$ cat src/rtl/hazard_scoreboard_pkg.sv
// Shared types for the decode-side hazard unit: shadow pipeline entry,
// forward-select encoding and register-address width helper.
package hazard_scoreboard_pkg;

    // Forward-select value meaning "take operand from the register file".
    localparam int FWD_RF = 0;

    // Shadow entries carry rd at a fixed width; narrower register
    // addresses are zero-extended into it (covers up to 256 registers).
    localparam int SHD_AW = 8;

    function automatic int reg_aw(input int n);
        return (n > 1) ? $clog2(n) : 1;
    endfunction

    typedef struct packed {
        logic              valid;
        logic [SHD_AW-1:0] rd;
        logic              wren;
        logic              mem_to_reg;
    } shadow_t;

endpackage

$ cat src/rtl/hazard_shadow_pipe.sv
// Shadow copy of destination info for the FWD_STAGES stages behind decode.
// Ports: i_push loads i_entry into stage 1 (else a bubble); o_entries[k] = stage k.
module hazard_shadow_pipe
    import hazard_scoreboard_pkg::*;
#(
    parameter int FWD_STAGES = 2
) (
    input  logic                     clk,
    input  logic                     rst,
    input  logic                     i_push,
    input  shadow_t                  i_entry,
    output shadow_t [FWD_STAGES:1]   o_entries
);

    shadow_t [FWD_STAGES:1] r_pipe;

    always_ff @(posedge clk or posedge rst) begin
        if (rst) begin
            r_pipe <= '0;
        end else begin
            r_pipe[1] <= i_push ? i_entry : '0;
            for (int k = 2; k <= FWD_STAGES; k++) begin
                r_pipe[k] <= r_pipe[k-1];
            end
        end
    end

    assign o_entries = r_pipe;

endmodule

$ cat src/rtl/hazard_scoreboard.sv
// Decode-side hazard unit: operand forwarding selects, load-use / long-op
// stall, busy scoreboard for one long op, saturating stall counter.
// Ports: id_* decode fields, flush, long_done/long_rd writeback;
// outputs fwd_a/fwd_b, should_stall, long_busy, stall_cycles.
module hazard_scoreboard
    import hazard_scoreboard_pkg::*;
#(
    parameter int NUM_REGS   = 32,
    parameter int FWD_STAGES = 2,
    parameter int LOAD_STAGE = 2,
    parameter int CNT_W      = 32,
    parameter int REG_AW     = reg_aw(NUM_REGS),
    parameter int SEL_W      = reg_aw(FWD_STAGES + 1)
) (
    input  logic              clk,
    input  logic              rst,
    input  logic              id_valid,
    input  logic [REG_AW-1:0] id_rs1,
    input  logic [REG_AW-1:0] id_rs2,
    input  logic              id_rs1_used,
    input  logic              id_rs2_used,
    input  logic [REG_AW-1:0] id_rd,
    input  logic              id_reg_wrenable,
    input  logic              id_mem_to_reg,
    input  logic              id_long_op,
    input  logic              flush,
    input  logic              long_done,
    input  logic [REG_AW-1:0] long_rd,
    output logic [SEL_W-1:0]  fwd_a,
    output logic [SEL_W-1:0]  fwd_b,
    output logic              should_stall,
    output logic              long_busy,
    output logic [CNT_W-1:0]  stall_cycles
);

    shadow_t [FWD_STAGES:1] w_ent;
    shadow_t                w_new;
    logic [FWD_STAGES:1]    w_live;
    logic                   w_issue;
    logic                   w_lu;
    logic                   w_raw;
    logic                   w_waw;
    logic                   w_struct;
    logic                   w_long_set;
    logic [NUM_REGS-1:0]    w_done_mask;
    logic [NUM_REGS-1:0]    w_set_mask;
    logic [NUM_REGS-1:0]    w_busy_eff;

    logic [NUM_REGS-1:0]    r_busy;
    logic                   r_pend;
    logic [CNT_W-1:0]       r_cnt;

    always_comb begin
        w_new            = '0;
        w_new.valid      = 1'b1;
        w_new.rd         = SHD_AW'(id_rd);
        w_new.wren       = id_reg_wrenable;
        w_new.mem_to_reg = id_mem_to_reg;
    end

    hazard_shadow_pipe #(
        .FWD_STAGES (FWD_STAGES)
    ) u_pipe (
        .clk       (clk),
        .rst       (rst),
        .i_push    (w_issue && !id_long_op),
        .i_entry   (w_new),
        .o_entries (w_ent)
    );

    // A writeback this cycle releases its register immediately.
    assign w_done_mask = long_done ? (NUM_REGS'(1) << long_rd) : '0;
    assign w_busy_eff  = r_busy & ~w_done_mask;

    always_comb begin
        fwd_a  = SEL_W'(FWD_RF);
        fwd_b  = SEL_W'(FWD_RF);
        w_lu   = 1'b0;
        w_live = '0;
        // Walk oldest to youngest so the youngest match is left standing.
        for (int k = FWD_STAGES; k >= 1; k--) begin
            w_live[k] = w_ent[k].valid && w_ent[k].wren &&
                        (w_ent[k].rd != '0);
            if (w_live[k] && id_rs1_used &&
                w_ent[k].rd == SHD_AW'(id_rs1)) begin
                fwd_a = SEL_W'(k);
                if (w_ent[k].mem_to_reg && k < LOAD_STAGE) w_lu = 1'b1;
            end
            if (w_live[k] && id_rs2_used &&
                w_ent[k].rd == SHD_AW'(id_rs2)) begin
                fwd_b = SEL_W'(k);
                if (w_ent[k].mem_to_reg && k < LOAD_STAGE) w_lu = 1'b1;
            end
        end
    end

    assign long_busy = (|r_busy) || r_pend;

    assign w_raw = (id_rs1_used && id_rs1 != '0 && w_busy_eff[id_rs1]) ||
                   (id_rs2_used && id_rs2 != '0 && w_busy_eff[id_rs2]);
    assign w_waw    = id_reg_wrenable && w_busy_eff[id_rd];
    assign w_struct = id_long_op && long_busy && !long_done;

    assign should_stall = id_valid && !flush &&
                          (w_lu || w_raw || w_waw || w_struct);

    assign w_issue    = id_valid && !should_stall && !flush;
    assign w_long_set = w_issue && id_long_op && id_reg_wrenable &&
                        (id_rd != '0);
    assign w_set_mask = w_long_set ? (NUM_REGS'(1) << id_rd) : '0;

    always_ff @(posedge clk or posedge rst) begin
        if (rst) begin
            r_busy <= '0;
            r_pend <= 1'b0;
            r_cnt  <= '0;
        end else begin
            // Clear then set: a same-register set wins.
            r_busy <= w_busy_eff | w_set_mask;
            // Long op with no tracked destination still occupies the unit.
            if (w_issue && id_long_op && !w_long_set) r_pend <= 1'b1;
            else if (long_done)                      r_pend <= 1'b0;
            if (should_stall && r_cnt != '1) r_cnt <= r_cnt + CNT_W'(1);
        end
    end

    assign stall_cycles = r_cnt;

endmodule

$ cat config.mk
export PLATFORM = asap7
export DESIGN_NAME = hazard_scoreboard
export DESIGN_NICKNAME = d
export VERILOG_FILES = /design/src/rtl/hazard_scoreboard_pkg.sv /design/src/rtl/hazard_shadow_pipe.sv /design/src/rtl/hazard_scoreboard.sv
export SDC_FILE = /design/constraint.sdc
export NUM_CORES = 1
export LEC_CHECK = 0
export BUFFER_PORTS_ARGS = -buffer_cell BUFx2_ASAP7_75t_R
export CAP_MARGIN = 40
export CELL_PAD_IN_SITES_DETAIL_PLACEMENT = 1
export CELL_PAD_IN_SITES_GLOBAL_PLACEMENT = 2
export CORE_ASPECT_RATIO = 0.75
export CORE_UTILIZATION = 40
export CORNER = TC
export DETAILED_ROUTE_END_ITERATION = 10
export PLACE_DENSITY = 0.94
export SLEW_MARGIN = 20
export SYNTH_ARGS = -nofsm -noshare
export SYNTH_HDL_FRONTEND = slang
export SYNTH_SLANG_ARGS = --single-unit
$ cat constraint.sdc
# times in ps, capacitances in fF
create_clock -name clk -period 540 [get_ports clk]
set_input_delay 54 -clock clk [delete_from_list [all_inputs] [get_ports clk]]
set_output_delay 54 -clock clk [all_outputs]
set_load 2 [all_outputs]
==> out/results.txt, run 1 <==
Final setup violation count: 0
Power Total: 0.000414 W
DRT iter0 DRCs: 207
CTS tree: done
Final hold violations: 0
Dpl cells: 839
Synth Register Bits: 80
Post-synth top area cell: DFFASRHQNx1
Fillers: 1352
Synth area leaders: DFFASRHQNx1 36%, XNOR2x2 7.5%, OR4x1 4.7%
Total power per unit cell area: 4300 nW/um2
H-tree levels: 3
Clock slew at reported path FFs: 30 ps
Finished Layout Cells: 858
GRT Util Overall: 11.0%
I/O pin count: 68
Post-route cell area: 96.3 um2
Synth top cells by count: 88 x INVx1, 80 x DFFASRHQNx1, 40 x XNOR2x2
Die ar.: 276 um2
Half-perimeter wire length after placement: 1950 um
Fmax: 1.89 GHz
Max FO, Critical Path: 14
Critical Path Start: r_busy[5]
Final Critical Period: 529 ps
Mean Syn Cell Area: 0.136 um2
Fraction of registers with async set/reset: 100%
Vias: 7322
Combinational family with the most area after synthesis: simple AND/OR/NAND/NOR gates
Status: finished, final reports clean
Layout Nets: 791
Num CTS Buffers: 9
Data arrival, critical path: 475 ps
Diode count: 0
Antenna Violating Nets Remaining: 0
Worst Hold Class: in -> reg
Static Leak: 64.1 nW
Starting Density: 40.8%
Std-Cell Core Area: 209 um2
Wirelength per Cell: 2.95 um
Maximum clock path buffer count: 2
Final Cycle Share: 97.9%
DRC viols: 0
Layout cell share with drive strength beyond 1: 29.8%
GP Congestion: 0.651
Slew headroom: 38.9%
Synth Warn #: 1
First-pass GRT wire length: 3790 um
Placement Setup Slack: 40.6 ps
Area grow syn2layout: 13.0%
Root Buffer: BUFx4
Final worst slack: 11.2 ps
Yosys cell types: 42
Final Skew: 6.10 ps
Max Slew Vio Count: 0
Vias in the first global route: 6586
Die X: 18.8 um
Drt pass-1 iters: 4
CP Capture Type: output port
Post-synthesis adder-cell area fraction: 0%
Cells after Synth: 626
Compound-cell area share of the yosys netlist: 18.4%
# rows: 46
# port buffers: 67
Hold Path Origin: id_rd[3]
Top-count cell post-synth: INVx1
Final WL: 2530 um
R2r startpoint: stall_cycles[0]
Xor and xnor fraction of the mapped netlist area: 9.42%
Slew of the pin with the lowest slew margin: 196 ps
Sequential area share after synthesis: 35.6%
Largest net degree at the start of global routing: 42
Clk sinks: 80
Synth top area share: 35.6%
Main synth FF type: DFFASRHQNx1
Simple logic cell fraction of the synthesized area: 28.4%
Setup CP Type: reg -> out
VDD IR max: 1.56 mV
Worst-skew pair later-pin latency: 69 ps
Total congestion overflow: 0
Area of the mapped netlist: 85.2 um2
Maxcap violations: 0
Routed vias/inst: 8.53
WP data required: 486 ps
Die Span Y: 14.6 um
Cell Area, Placed: 94.2 um2
CP Launch Type: flop
[final timing paths]
check,depth (start not counted),end,slack [ps]
worst max-delay path,10,should_stall,11
worst min-delay path,2,u_pipe.o_entries[5],18
worst max register to register,10,stall_cycles[11],41
worst min register to register,1,u_pipe.o_entries[12],51
max in group asynchronous,3,stall_cycles[25],374
min in group asynchronous,2,u_pipe.o_entries[12],25
[cell families (layout without fill, tap and decap cells)]
logic type,Yosys count,count (layout)
xor gates and xnor gates,50,50
AOI/OAI and AO/OA,122,122
other,1,80
and+or+nand+nor,248,248
buffers and inverters,125,186
DFF,80,80
[critical path, cell delays in order, from the launching register on]
cell         delay [ps]
DFFASRHQNx1          68
AND4x1               33
AND5x1               49
AND4x1               38
AND5x1               46
OR3x1                21
OA211x2              27
AND4x2               47
BUFx6f               29
NOR2x2               16
BUFx2                24
[routing by layer]
| layer | vias up | share of wire, % | routed length [um] | global-route usage, % |
|---|---|---|---|---|
| M5 | 4 | 2.9 | 74 | 2.20 |
| M2 | 4044 | 36 | 900 | 25.3 |
| M7 | - | 0 | 0 | 0 |
| M6 | 0 | 0.12 | 3 | 0 |
| M1 | 2484 | - | - | - |
| M4 | 95 | 15 | 388 | 4.84 |
| M3 | 695 | 46 | 1160 | 21.4 |
[metrics by stage]
step	hold slack, ps	util (%)	TNS, ps
6_report	18.1	46.2	0
5_1_grt	14.1	46.2	-0.194
4_1_cts	2.74	46.1	0
3_5_place_dp	53.2	45.1	0
3_3_place_gp	53.5	45.1	0
2_1_floorplan	50.0	-	0
[cell usage in the layout (no fill, tap or decap), types with 19 or more instances in the layout]
cell	instances
OR5x1	21
INVx1	87
OR3x1	34
NOR2x1	19
AO32x1	19
AO21x1	25
AND4x1	26
AND3x1	35
OR4x1	39
XNOR2x2	40
BUFx2	68
TIEHIx1	80
DFFASRHQNx1	80
AND2x2	33
[cell type report]
type,instances,area (um2),share of cell area [%]
clock buffer,9,0.919,0.954
clock inverter,7,0.889,0.924
inverter,90,3.98,4.13
multi-input combinational,420,47.9,49.8
sequential,80,30.3,31.5
tap,92,2.68,2.79
tie,80,3.50,3.63
timing repair buffer,80,6.07,6.30
[registers in the layout, summed over array words and instances (netlist names)]
name,count
r_busy,32
r_pend,1
stall_cycles,32
u_pipe.o_entries,15
[report_power, final]
| part | total, W | switching (W) | leakage, nW | internal (W) |
|---|---|---|---|---|
| clock | 0.000109 | 0.0000714 | 1.89 | 0.0000378 |
| sequential | 0.000164 | 0.0000211 | 12.4 | 0.000143 |
| combinational | 0.000141 | 0.0000800 | 49.8 | 0.0000606 |
| total | 0.000414 | 0.000172 | 64.1 | 0.000242 |
[timing repair]
action	4_1_cts	5_1_grt
gates resized for setup	0	2
cloned	0	0
hold buffers	0	1
setup buffers	2	0
setup endpoints to repair	1	1
endpoints found under the hold margin	0	1
pin swaps	0	0
Power figures use the tool's default switching activity.
==> inputs of run 2 (changes only) <==
--- a/config.mk
+++ b/config.mk
@@ -10,10 +10,10 @@
 export CELL_PAD_IN_SITES_DETAIL_PLACEMENT = 1
 export CELL_PAD_IN_SITES_GLOBAL_PLACEMENT = 2
 export CORE_ASPECT_RATIO = 0.75
-export CORE_UTILIZATION = 40
+export CORE_UTILIZATION = 36
 export CORNER = TC
 export DETAILED_ROUTE_END_ITERATION = 10
-export PLACE_DENSITY = 0.94
+export PLACE_DENSITY = 0.9
 export SLEW_MARGIN = 20
 export SYNTH_ARGS = -nofsm -noshare
 export SYNTH_HDL_FRONTEND = slang
==> constraint.sdc (replaced) <==
# times in ps, capacitances in fF
create_clock -name clk -period 425 [get_ports clk]
set_input_delay 42.5 -clock clk [delete_from_list [all_inputs] [get_ports clk]]
set_output_delay 42.5 -clock clk [all_outputs]
set_load 2 [all_outputs]
==> run 2 against run 1 <==
Against the previous run:
- the flow now finishes with violations (negative setup slack)
- routed wire length grew 6.5%
- sequential cell count unchanged
- via count rose by 6.4%
- global-route usage decreased by 0.26 points
- die area increased by 9.7%
- power grew 38%
- utilization down 0.57 points
- first-iteration DRC count down 9.7%
- sequential share of layout area fell by 3.1 points
- final area is 11% higher
- largest cell class unchanged
==> out/results.txt, run 2 (same netlist as run 1, synthesis figures left out) <==
Root Buffer: BUFx4
Starting Density: 36.3%
Placement Setup Slack: -36.5 ps
Slew of the pin with the lowest slew margin: 189 ps
Max Slew Vio Count: 0
DRT iter0 DRCs: 187
Setup CP Type: reg -> out
I/O pin count: 68
Finished Layout Cells: 972
Maxcap violations: 0
Finished Core Util: 45.6%
Static Leak: 80.8 nW
Die Span Y: 15.3 um
Area grow syn2layout: 25.4%
Vias: 7790
GP Congestion: 0.661
Layout cell share with drive strength beyond 1: 39.4%
RSZ-0062 raised after global routing: yes
Most common cell after layout, fill and taps aside: BUFx3
# port buffers: 67
Most used cell, CP: AND5x1
Routed vias/inst: 8.01
Cell Area, Placed: 105 um2
Final setup violation count: 71
Max incr delay on CP: 74 ps
Layout Nets: 900
Final Critical Period: 476 ps
Final worst slack: -51.0 ps
# rows: 49
Fillers: 1551
VDD IR max: 1.54 mV
Data arrival, critical path: 434 ps
First-pass GRT wire length: 3970 um
Dpl cells: 953
Status: finished with violations
Drt pass-1 iters: 4
Worst Hold Class: in -> reg
Final WL: 2690 um
Worst-skew pair later-pin latency: 68 ps
Total congestion overflow: 0
Most frequent cells in the layout: 105 x BUFx3, 87 x INVx1, 80 x DFFASRHQNx1, 80 x TIEHIx1, 67 x BUFx2
Clk sinks: 80
Antenna Violating Nets Remaining: 0
Multi-input logic area: 48.0 um2
GRT Util Overall: 10.8%
CP Launch Type: flop
Largest net degree at the start of global routing: 42
Vias in the first global route: 7012
Std-Cell Core Area: 234 um2
H-tree levels: 3
WP data required: 383 ps
Final hold violations: 0
Slew headroom: 40.9%
Diode count: 0
Final Skew: 6.16 ps
Wirelength per Cell: 2.77 um
CP Capture Type: output port
Fmax: 2.10 GHz
Die X: 19.8 um
Slowest stage cell, crit path: DFFASRHQNx1
Max FO, Critical Path: 2
Register Area: 30.3 um2
DRC viols: 0
CP cell instances: AND4x1, AND5x1, AND3x1, AND5x1, OR3x1, OA211x2, AND4x2, BUFx3, NOR2x2, BUFx6f
Post-route cell area: 107 um2
Maximum clock path buffer count: 2
Num CTS Buffers: 9
Final Cycle Share: 112%
Total power per unit cell area: 5360 nW/um2
Die ar.: 303 um2
Violated checks: negative setup slack
Half-perimeter wire length after placement: 2150 um
Clock slew at reported path FFs: 26 ps
CTS tree: done
## run 2: through the flow
step	setup TNS, ps	power [W]	hold WS [ps]
final	-1351	0.000572	4.81
after global routing	-1858	0.000591	1.35
after global placement	-1701	0.000428	51.7
after floorplan	-12.3	0.000344	49.3
after CTS	-910	0.000572	4.34
after detailed placement	-1747	0.000429	51.8
## run 2: path summary, 6_finish.rpt
kind	cells after the start	start	slack, ps	endpoint
hold / removal	2	id_rd[2]	5	u_pipe.o_entries[4]
setup / recovery	10	r_busy[12]	-51	should_stall
max in group asynchronous	3	rst	297	r_busy[1]
setup reg to reg	10	u_pipe.o_entries[2]	-30	stall_cycles[16]
min in group asynchronous	2	rst	8	stall_cycles[11]
hold reg to reg	1	u_pipe.o_entries[10]	47	u_pipe.o_entries[21]
## run 2: final cells by class
cell class	instances	share of cell area, %
Multi-Input combinational cell	420	45.0
Sequential cell	80	28.4
Timing Repair Buffer	189	15.4
Inverter	90	3.73
Tie cell	80	3.28
Tap cell	98	2.68
Clock buffer	11	1.24
Clock inverter	4	0.300
## run 2: critical path: cells and delay by family, from the launching register on
kind | cells | cell delay, ps
AO/OA/AOI/OAI | 1 | 28
buffers and inverters | 2 | 42
flip-flops | 1 | 74
AND/OR/NAND/NOR | 7 | 220
## run 2: power breakdown
| part | total (W) | switching, W | internal (W) |
|---|---|---|---|
| sequential | 0.000201 | 0.0000184 | 0.000182 |
| clock | 0.000142 | 0.0000806 | 0.0000619 |
| combinational | 0.000229 | 0.000120 | 0.000109 |
## run 2: metal layers
metal  up-vias  wire [um]  global-route usage (%)
M6           0          9                   0.272
M3         679       1140                    18.7
M7           -          0                       0
M4          78        454                    5.41
M1        2701          -                       -
M5           6         62                    2.32
M2        4326       1030                    26.5
## run 2: repair_timing
item | in CTS | in global routing
resized for setup | 12 | 2
setup buffers | 2 | 0
pin swaps | 5 | 1
hold buffers | 1 | 0
gates cloned | 0 | 1
endpoints found under the setup margin | 72 | 72
hold endpoints to repair | 1 | 0
==> inputs of run 3 (changes only) <==
--- a/config.mk
+++ b/config.mk
@@ -13,6 +13,7 @@
 export CORE_UTILIZATION = 36
 export CORNER = TC
 export DETAILED_ROUTE_END_ITERATION = 10
+export HOLD_SLACK_MARGIN = 8.0
 export PLACE_DENSITY = 0.9
 export SLEW_MARGIN = 20
 export SYNTH_ARGS = -nofsm -noshare
==> run 3 against run 2 <==
Against the previous run:
- the run still ends with negative setup slack unresolved
- non-clock buffer count is 2 higher
- sequential cell count unchanged
- utilization up 0.062 points
- largest power group unchanged
- fmax about the same
- cell count rose by 0.21%
- hold slack improved by 1.6 ps
- critical path depth is the same
- routed wire length rose by 0.19%
- global-route usage about the same
==> out/results.txt, run 3 (same netlist as run 1, synthesis figures left out) <==
Dpl cells: 953
Switching Share: 38.3%
Finished Layout Cells: 974
CP Launch Type: flop
Vias: 7793
Worst-skew pair later-pin latency: 68 ps
Net switching power: 0.000219 W
Total power per unit cell area: 5360 nW/um2
Maximum clock path buffer count: 2
Tightest hold margin: 6.43 ps
I/O pin count: 68
Root Buffer: BUFx4
Final Critical Period: 476 ps
Worst path top cell family by delay: simple AND/OR/NAND/NOR gates
Vias in the first global route: 7018
CTS tree: done
Clock slew at reported path FFs: 26 ps
Largest net degree at the start of global routing: 42
Fillers: 1555
Buf+Inv Stages, Crit Path: 2
Max incr delay on CP: 75 ps
Reg power frac: 35.0%
Drt pass-1 iters: 4
Setup CP Type: reg -> out
Post-route cell area: 107 um2
First-pass GRT wire length: 3970 um
Final Skew: 5.93 ps
Data arrival, critical path: 433 ps
Die Span Y: 15.3 um
Most used cell, CP: AND5x1
Routed vias/inst: 8.00
Clock power frac: 25.0%
Most frequent cells in the layout: 105 x BUFx3, 87 x INVx1, 80 x DFFASRHQNx1, 80 x TIEHIx1, 69 x BUFx2
Antenna Violating Nets Remaining: 0
Slew of the pin with the lowest slew margin: 191 ps
Worst Hold Class: in -> async
GRT Util Overall: 10.8%
Diode count: 0
Logic pwr share: 40.0%
Die X: 19.8 um
Layout Nets: 902
Clk sinks: 80
Fmax: 2.10 GHz
Layout cell share with drive strength beyond 1: 39.5%
CP cell instances: AND4x1, AND5x1, AND3x1, AND5x1, OR3x1, OA211x2, AND4x2, BUFx3, NOR2x2, BUFx6f
WP data required: 383 ps
Slew headroom: 40.5%
Max Slew Vio Count: 0
Starting Density: 36.3%
Wirelength per Cell: 2.77 um
RSZ-0062 raised after global routing: yes
Final Cycle Share: 112%
# rows: 49
Pint: 0.000354 W
Num CTS Buffers: 9
# port buffers: 67
Slowest stage cell, crit path: DFFASRHQNx1
CP Capture Type: output port
Static Leak: 80.9 nW
Status: finished with violations
Die ar.: 303 um2
Max FO, Critical Path: 2
GP Congestion: 0.661
Half-perimeter wire length after placement: 2150 um
Cell Area, Placed: 105 um2
DRC viols: 0
Final hold violations: 0
Finished Core Util: 45.7%
VDD IR max: 1.55 mV
H-tree levels: 3
Violated checks: negative setup slack
Most common cell after layout, fill and taps aside: BUFx3
Std-Cell Core Area: 234 um2
Final WL: 2700 um
Final setup violation count: 71
DRT iter0 DRCs: 212
Final worst slack: -50.9 ps
Total congestion overflow: 0
Maxcap violations: 0
Area grow syn2layout: 25.6%
run 3: cell types whose count changed in the layout (fill, tap and decap cells not counted), sizes merged:
cell / before / now
BUF: 200 / 202
run 3: power groups by stage:
stage	Clock, W	Combinational, W	Sequential, W
after global placement	0	0.000223	0.000205
after CTS	0.000145	0.000227	0.000200
after detailed placement	0	0.000224	0.000205
after global routing	0.000151	0.000238	0.000202
final	0.000143	0.000229	0.000201
after floorplan	0	0.000134	0.000210
run 3: path summary, 6_finish.rpt:
path | start | end | slack (ps) | depth (start not counted)
max in group asynchronous | rst | r_busy[1] | 298 | 3
worst max-delay path | r_busy[12] | should_stall | -51 | 10
worst min-delay path | rst | stall_cycles[11] | 6 | 2
worst max register to register | u_pipe.o_entries[2] | stall_cycles[16] | -31 | 10
min in group clk | id_reg_wrenable | u_pipe.o_entries[1] | 18 | 2
worst min register to register | u_pipe.o_entries[10] | u_pipe.o_entries[21] | 46 | 1
run 3: final cells by class:
type                       instances  area (um2)  share of cell area [%]
sequential                        80        30.3                    28.3
multi-input combinational        420        48.0                    44.9
clock inverter                     4       0.321                   0.300
timing repair buffer             191        16.6                    15.6
tie                               80        3.50                    3.27
tap                               98        2.86                    2.67
inverter                          90        3.98                    3.72
clock buffer                      11        1.33                    1.24
run 3: stage by stage:
step                      worst slack, ps  TNS [ps]  total power [W]
final                               -50.9     -1394         0.000573
after global routing                -60.7     -1858         0.000591
after floorplan                     -1.68     -12.3         0.000344
after CTS                           -49.3      -910         0.000572
after global placement              -35.2     -1701         0.000428
after detailed placement            -36.5     -1747         0.000429
run 3: layer usage:
layer | part of all wire, % | wire length, um | track usage, %
M7 | 0 | 0 | 0
M6 | 0.30 | 8 | 0.272
M5 | 2.2 | 58 | 2.30
M4 | 17 | 447 | 5.41
M3 | 42 | 1130 | 18.7
M2 | 39 | 1050 | 26.5
run 3: timing repair:
| action | in CTS | in global routing |
|---|---|---|
| resized for setup | 12 | 2 |
| hold buffers | 2 | 1 |
| endpoints found under the hold margin | 2 | 1 |
| pin swaps | 5 | 1 |
| gates cloned | 0 | 1 |
| setup buffers | 2 | 0 |
| endpoints found under the setup margin | 72 | 72 |
